## src/rtl/cook_timer.sv

```systemverilog
// Microwave cook-time countdown: MM:SS BCD key entry, per-second decrement while the
// magnetron is on, and a registered done flag that drops the magnetron latch at 00:00.
module cook_timer #(
  parameter int unsigned TICKS_PER_SEC = 1000
) (
  input  logic       clk,
  input  logic       rst,
  input  logic       clearn,
  input  logic       mag_on,
  input  logic       key_valid,
  input  logic [3:0] key_digit,
  output logic       timer_done,
  output logic       done_pulse,
  output logic       sec_tick,
  output logic [3:0] min_tens,
  output logic [3:0] min_ones,
  output logic [3:0] sec_tens,
  output logic [3:0] sec_ones
);

  localparam int unsigned PW = $clog2(TICKS_PER_SEC);
  localparam logic [PW-1:0] PrescTerm = PW'(TICKS_PER_SEC - 1);

  typedef enum logic [2:0] {StIdle, StSet, StRun, StPause, StDone} state_e;

  state_e        state_q, state_d;
  logic [15:0]   cnt_q, cnt_d, cnt_dec;
  logic [PW-1:0] presc_q, presc_d;
  logic          timer_done_q, timer_done_d;
  logic          done_pulse_q, done_pulse_d;
  logic          sec_tick_q, sec_tick_d;
  logic          key_ok;

  assign key_ok = key_valid && (key_digit <= 4'd9);

  // BCD decrement with borrow; only used when the count is nonzero.
  always_comb begin
    cnt_dec = cnt_q;
    if (cnt_q[3:0] != 4'd0) begin
      cnt_dec[3:0] = cnt_q[3:0] - 4'd1;
    end else if (cnt_q[7:4] != 4'd0) begin
      cnt_dec[3:0] = 4'd9;
      cnt_dec[7:4] = cnt_q[7:4] - 4'd1;
    end else begin
      cnt_dec[7:0] = 8'h59;
      if (cnt_q[11:8] != 4'd0) begin
        cnt_dec[11:8] = cnt_q[11:8] - 4'd1;
      end else begin
        cnt_dec[11:8]  = 4'd9;
        cnt_dec[15:12] = cnt_q[15:12] - 4'd1;
      end
    end
  end

  always_comb begin
    state_d      = state_q;
    cnt_d        = cnt_q;
    presc_d      = presc_q;
    done_pulse_d = 1'b0;
    sec_tick_d   = 1'b0;
    if (!clearn) begin
      state_d = StIdle;
      cnt_d   = 16'h0000;
      presc_d = '0;
    end else if (mag_on) begin
      if (cnt_q != 16'h0000) begin
        state_d = StRun;
        if (presc_q == PrescTerm) begin
          presc_d    = '0;
          cnt_d      = cnt_dec;
          sec_tick_d = 1'b1;
          if (cnt_dec == 16'h0000) begin
            state_d      = StDone;
            done_pulse_d = 1'b1;
          end
        end else begin
          presc_d = presc_q + PW'(1);
        end
      end else begin
        presc_d = '0;
      end
    end else if (key_ok) begin
      cnt_d   = {cnt_q[11:0], key_digit};
      presc_d = '0;
      if (cnt_d != 16'h0000) begin
        state_d = StSet;
      end else if (state_q != StDone) begin
        state_d = StIdle;
      end
    end else if (state_q == StRun) begin
      state_d = StPause;
    end
    timer_done_d = (cnt_d == 16'h0000);
  end

  always_ff @(posedge clk) begin
    if (rst) begin
      state_q      <= StIdle;
      cnt_q        <= 16'h0000;
      presc_q      <= '0;
      timer_done_q <= 1'b1;
      done_pulse_q <= 1'b0;
      sec_tick_q   <= 1'b0;
    end else begin
      state_q      <= state_d;
      cnt_q        <= cnt_d;
      presc_q      <= presc_d;
      timer_done_q <= timer_done_d;
      done_pulse_q <= done_pulse_d;
      sec_tick_q   <= sec_tick_d;
    end
  end

  assign timer_done = timer_done_q;
  assign done_pulse = done_pulse_q;
  assign sec_tick   = sec_tick_q;
  assign min_tens   = cnt_q[15:12];
  assign min_ones   = cnt_q[11:8];
  assign sec_tens   = cnt_q[7:4];
  assign sec_ones   = cnt_q[3:0];

endmodule

```

## config.mk

```make
export PLATFORM = ihp-sg13g2
export DESIGN_NAME = cook_timer
export DESIGN_NICKNAME = d
export VERILOG_FILES = /design/src/rtl/cook_timer.sv
export SDC_FILE = /design/constraint.sdc
export NUM_CORES = 1
export LEC_CHECK = 0
export ABC_AREA = 1
export BUFFER_PORTS_ARGS = -buffer_cell sg13g2_buf_2
export CAP_MARGIN = 10
export CORE_UTILIZATION = 58
export DETAILED_ROUTE_END_ITERATION = 10
export PLACE_DENSITY = 0.82
export SLEW_MARGIN = 20
export SYNTH_ARGS = -nofsm -noshare
export SYNTH_HDL_FRONTEND = slang
export SYNTH_SLANG_ARGS = --single-unit
```

## constraint.sdc

```tcl
create_clock -name clk -period 1.4 [get_ports clk]
set_input_delay 0.07 -clock clk [delete_from_list [all_inputs] [get_ports clk]]
set_output_delay 0.07 -clock clk [all_outputs]
set_load 0.1 [all_outputs]
```

==> metrics.cfg, run 1 <==
[worst_setup_path]
r2r_slack_ns=0.02
critPathRequiredTime_ns=1.51
rr_worst_depth=13
path_class=reg2reg
crit-reg2reg-launch=cnt_q[2]
critical_path.max_fanout=6
cp-start-kind=flop
crit_arrival_ns=1.49
r2r-end=timer_done
crit_path_end_kind=flop

[global_routing]
grt_pass1_vias=2114
globalRouteTotalUtil_pct=8.736
antenna_found_initial=0
grt_start_max_net_pins=9
grt_pass1_wl_mm=12.20
grt_overflow=0

[min_path]
min_to=cnt_q[7]
min_delay_path_depth=5
hp-start=clearn
hold_path.class=in2reg

[floorplan]
core-area_um2=5915
taps=0
row_count=20
io_pins=28
die_h_um=113.8
start_util_pct=60.95
die_x_um=113.8
dieArea_um2=12960

[final_layout]
drive_gt1_share_pct=29.98
nets=411
syn2layout_area_growth_pct=30.95
diodes=0
layout_common_cells=nand2_1 (52), buf_1 (45), inv_1 (36), nor2_1 (34), buf_2 (30)
final_util_pct=79.82
final_common_cell=nand2_1
fin_cells=407

[clocking]
cts_buffers=9
cts_sinks=29
cts_max_level=3
path_clk_slew_ns=0.04
worstSkewPairLatency_ns=0.22
cts.path.max_buffers=2
root_buffer=buf_4
cts_tree=done

[sta]
min_period_over_period_pct=98.50
fmax_mhz=725.2
rsz0062_at_grt=yes
maxSlewViolCount=0
final-hold-violation-count=0
setup_viol=0
setup_slack_ns=0.02105
period_minus_slack_ns=1.379
skew_ns=0.007755
drv_fanout=0
relSlewSlack_pct=91.31
tightestPinTransition_ns=0.2179

[placed_design]
numPortBuffers=27
place_congestion=0.4724
dp.cells=373
dp_slack_ns=-0.04843
dp_hpwl_mm=5.970

[synthesis]
syn_area_per_cell_um2=12.35
synth_mux_area_share_pct=0
synth_seq_cells=29
synth_xor_area_share_pct=0.8053
netlist_area_um2=3605
synth_comb_area_leader=simple AND/OR/NAND/NOR gates
yosys.area_share.simple_pct=42.98
ys_warn_count=1
ys_types=27
synth_cells=292
seq_area_frac_synth_pct=39.41
synth_compound_area_share_pct=9.609

[pwr]
power_leakage_nw=101.6
ir_worst_vdd_mv=3.831
p_per_area_nw_per_um2=374.6

[status]
status=completed

[route]
avgViaCountPerCell=5.405
drc_errors=0
dr_total_vias=2200
routed_wl_mm=8.046
ant_nets=0
routedWlPerCell_um=19.77
drt_iter0_drc=160
dr.pass1.iters=4

[run]
cap_violations=0

-- critical path, stage by stage, from the launching register on --
cell and delay (ns):
dfrbpq_2 0.20, nor2_2 0.07, nand2_2 0.09, nor2b_2 0.15, inv_2 0.07, nor2_2 0.08, nand2_1 0.06, nand2_1 0.04
nand2_1 0.05, a21oi_1 0.14, nand3_1 0.14, nor2_2 0.07, nand3_1 0.07, nand2_1 0.04
-- layer usage --
metal	routed length (um)	vias up	track usage [%]	share of wire, %
Metal1	-	1149	-	-
Metal2	4094	960	22.58	51
Metal3	3452	89	13.45	43
Metal4	477	2	0	5.9
Metal5	22	-	0	0.27
-- area by class of cell --
class,count,area [um^2]
Fill cell,263,1194
Sequential cell,29,1459
Inverter,36,201.4
Timing Repair Buffer,75,629.6
Clock buffer,13,159.7
Multi-Input combinational cell,222,2045
Clock inverter,3,16.33
Tie cell,29,210.5
-- where the power goes --
group	switching [mW]	total (mW)	internal, mW
clock	0.215	0.488	0.273
sequential	0.00320	1.13	1.13
combinational	0.103	0.149	0.0463
total	0.321	1.77	1.45
-- worst max-delay path by stage --
stage,startpoint,to,slack (ns),cells after the start
after floorplan,cnt_q[0],timer_done,-0.004,11
after global placement,presc_q[1],timer_done,-0.04,14
after detailed placement,presc_q[1],timer_done,-0.05,14
after CTS,presc_q[3],timer_done,0.02,14
after global routing,presc_q[1],timer_done,-0.14,13
final,cnt_q[2],timer_done,0.02,13
-- repair_timing --
action / in CTS / in global routing
endpoints found under the setup margin: 1 / 3
cloned: 0 / 0
pin swaps: 2 / 20
hold endpoints to repair: 2 / 0
resized for setup: 3 / 36
hold buffers: 1 / 0
setup buffers: 4 / 13
-- synthesized netlist by cell type --
| library cell | count | area share (%) |
|---|---|---|
| a21o_1 | 1 | 0.35 |
| a21oi_1 | 16 | 4.0 |
| a21oi_2 | 4 | 1.6 |
| a221oi_1 | 1 | 0.40 |
| a22oi_1 | 4 | 1.2 |
| buf_1 | 1 | 0.20 |
| buf_2 | 1 | 0.25 |
| buf_4 | 1 | 0.40 |
| buf_8 | 1 | 0.65 |
| dfrbpq_1 | 29 | 39 |
| inv_1 | 35 | 5.3 |
| inv_2 | 1 | 0.20 |
| nand2_1 | 60 | 12 |
| nand2_2 | 9 | 2.7 |
| nand2b_1 | 5 | 1.3 |
| nand3_1 | 21 | 5.3 |
| nand3b_1 | 2 | 0.70 |
| nand4_1 | 4 | 1.2 |
| nor2_1 | 51 | 10 |
| nor2_2 | 10 | 3.0 |
| nor2b_1 | 9 | 2.3 |
| nor2b_2 | 2 | 0.70 |
| nor3_1 | 12 | 3.0 |
| nor3_2 | 1 | 0.45 |
| o21ai_1 | 8 | 2.0 |
| tiehi | 1 | 0.20 |
| xnor2_1 | 2 | 0.81 |
-- kinds of logic after synthesis --
kind of cell	after synthesis
AOI/OAI and AO/OA	34
DFF	29
other	1
and+or+nand+nor	186
xor gates and xnor gates	2
buffers and inverters	40
-- state kept, by name (all words and copies together), names as in the netlist --
register,count
sec_tick,1
cnt_q,16
presc_q,10
done_pulse,1
timer_done,1
-- metrics by stage --
stage	total power [mW]	hold WS, ns	setup TNS (ns)	instance area [um^2]
floorplan	1.237	0.1258	-0.003637	3836
global placement	1.277	0.2123	-0.03948	4248
detailed placement	1.278	0.2059	-0.04843	4248
CTS	1.773	0.09964	0	4491
global route	1.836	0.08030	-0.2375	4721
finish	1.768	0.1035	0	4721
No activity file was read; power rests on OpenSTA's default activity.
==> inputs of run 2 (changes only) <==
--- a/config.mk
+++ b/config.mk
@@ -8,7 +8,9 @@
 export ABC_AREA = 1
 export BUFFER_PORTS_ARGS = -buffer_cell sg13g2_buf_2
 export CAP_MARGIN = 10
-export CORE_UTILIZATION = 58
+export CELL_PAD_IN_SITES_DETAIL_PLACEMENT = 1
+export CELL_PAD_IN_SITES_GLOBAL_PLACEMENT = 1
+export CORE_UTILIZATION = 44
 export DETAILED_ROUTE_END_ITERATION = 10
 export PLACE_DENSITY = 0.82
 export SLEW_MARGIN = 20
==> constraint.sdc (replaced) <==
create_clock -name clk -period 1.4 [get_ports clk]
set_input_delay 0.07 -clock clk [delete_from_list [all_inputs] [get_ports clk]]
set_output_delay 0.07 -clock clk [all_outputs]
set_load 0.01 [all_outputs]
==> metrics.cfg, run 2 (same netlist as run 1, synthesis figures left out) <==
[global_routing]
globalRouteTotalUtil_pct=8.473  ; -0.26 points
grt_start_max_net_pins=9  ; unchanged
grt_overflow=0  ; unchanged
grt_pass1_vias=2355  ; +11%
grt_pass1_wl_mm=14.70  ; +20%
antenna_found_initial=0  ; unchanged

[route]
wl_metal2_mm=5.458  ; +33%
drc_errors=0  ; unchanged
route.metal4.wl_um=270  ; -43%
drt_iter0_drc=119  ; -26%
routed_wl_mm=9.540  ; +19%
dr_total_vias=2277  ; +3.5%
routedWlPerCell_um=22.29  ; +13%
wl_metal3_mm=3.810  ; +10%
avgViaCountPerCell=5.320  ; -1.6%
ant_nets=0  ; unchanged
dr.pass1.iters=4  ; unchanged

[final_layout]
syn2layout_area_growth_pct=34.83
top_register=cnt_q
final_common_cell=buf_1
drive_gt1_share_pct=24.07  ; -5.9 points
final_util_pct=61.96  ; -18 points
fin_area_um2=4861  ; +3.0%
top_regs=cnt_q (16), presc_q (10)
largest_reg_flops=16  ; unchanged
nets=436  ; +6.1%
diodes=0  ; unchanged
layout_common_cells=buf_1 (66), nand2_1 (54), nor2_1 (39), inv_1 (36)

[sta]
relSlewSlack_pct=88.28  ; -3.0 points
tightestPinTransition_ns=0.2938  ; +0.07584 ns
maxSlewViolCount=0  ; unchanged
fin_tns_setup_ns=-0.07188  ; -0.07188 ns
fmax_mhz=679.4  ; -6.3%
drv_fanout=0  ; unchanged
setup_slack_ns=-0.07188  ; -0.09292 ns
setup_viol=1  ; +1
period_minus_slack_ns=1.472  ; +0.09292 ns
final-hold-violation-count=0  ; unchanged
skew_ns=0.009420  ; +0.001665 ns
min_period_over_period_pct=105.1  ; +6.6 points
hold_slack_ns=0.1587  ; +0.05517 ns
rsz0062_at_grt=yes

[clocking]
cts_buffers=9  ; unchanged
cts_tree=done
cts_sinks=29  ; unchanged
root_buffer=buf_4
path_clk_slew_ns=0.04  ; about the same
worstSkewPairLatency_ns=0.23  ; about the same
cts_max_level=3  ; unchanged
cts.path.max_buffers=2  ; unchanged

[floorplan]
taps=0  ; unchanged
row_count=23  ; +15%
io_pins=28  ; unchanged
die_x_um=125.5  ; +10%
dieArea_um2=15760  ; +22%
start_util_pct=45.95  ; -15 points
die_h_um=125.5  ; +10%
core-area_um2=7845  ; +33%

[pwr]
ir_worst_vdd_mv=4.886  ; +28%
p_total_mw=1.735  ; -1.9%
p_per_area_nw_per_um2=356.9  ; -4.7%
power_leakage_nw=154.8  ; +52%

[worst_setup_path]
cp-start-kind=flop
slowest_stage=dfrbpq_2
critPathMaxStageDelay_ns=0.20  ; about the same
path_class=reg2reg
crit_path_cell_trace=nand2_1 -> nor2_2 -> nand3_1 -> buf_2 -> nand2_1 -> nand2_1 -> a21oi_2 -> nand3_1 -> nor2_1 -> nand2_1 -> nor2_2 -> nand3_1 -> nand2_1
crit_path_end_kind=flop
cp_common_cell=nand2_1
crit_arrival_ns=1.58  ; +0.09 ns
critical_path.max_fanout=4  ; -2
critPathRequiredTime_ns=1.51  ; about the same

[placed_design]
dp_hpwl_mm=7.272  ; +22%
numPortBuffers=27  ; unchanged
dpl_cell_area_um2=4380  ; +3.1%
place_congestion=0.4689  ; -0.74%

[run]
cap_violations=0  ; unchanged

[min_path]
hold_path.class=in2reg

[status]
violations=negative setup slack
status=complete, but fails checks

## run 2: changes by cell type in the layout (fill, tap and decap cells not counted)
| cell | change |
|---|---|
| nand2_1 | +2 |
| buf_2 | -1 |
| nor2_1 | +5 |
| a21oi_1 | -3 |
| buf_4 | -1 |
| buf_8 | +2 |
| buf_1 | +21 |
| dfrbpq_1 | +15 |
| dfrbpq_2 | -15 |
| a21oi_2 | +3 |
| nand2_2 | -2 |
| nor2_2 | -5 |
## run 2: timing repair
| action | in CTS | in global routing |
|---|---|---|
| hold buffers | 1 | 0 |
| pin swaps | 8 | 14 |
| setup endpoints to repair | 1 | 9 |
| endpoints found under the hold margin | 2 | 0 |
| setup buffers | 7 | 16 |
| gates resized for setup | 18 | 20 |
## run 2: power breakdown
group	internal [mW]	total, mW	switching (mW)
logic	0.0526	0.145	0.0926
clock network	0.241	0.462	0.221
registers	1.13	1.13	0.00237
total	1.42	1.73	0.316
## run 2: layout make-up
| cell class | count | area, um^2 |
|---|---|---|
| clock buffers | 9 | 130.6 |
| clock inverters | 3 | 16.33 |
| fillers | 625 | 2985 |
| inverters | 36 | 201.4 |
| multi-input cells | 222 | 2036 |
| flip-flops and latches | 29 | 1432 |
| tie cells | 29 | 210.5 |
| repair buffers | 100 | 834.6 |
## run 2: layer usage
layer	part of all wire [%]	vias to the layer above	global-route usage, %
Metal2	57	1039	23.03
Metal5	0	-	0
Metal1	-	1200	-
Metal3	40	38	12.23
Metal4	2.8	0	0
## run 2: worst max-delay path: cells and delay by family (launching register included)
kind            cells  cell delay [ns]
buf+inv             1             0.13
compound gates      1             0.11
simple gates       11             0.91
flops               1             0.20
## run 2: path summary, 6_finish.rpt
check / cells past startpoint / slack, ns / to / start
worst max-delay path: 13 / -0.07 / timer_done / presc_q[1]
worst min-delay path: 5 / 0.16 / cnt_q[9] / clearn
worst max register to register: 13 / -0.07 / timer_done / presc_q[1]
worst min register to register: 2 / 0.35 / presc_q[8] / presc_q[8]
## run 2: metrics by stage
stage                     std cells  worst slack [ns]
final                           428          -0.07188
after global routing            428           -0.2063
after CTS                       412          -0.01166
after detailed placement        392           -0.1676
after global placement          392           -0.1399
after floorplan                 320            0.1087
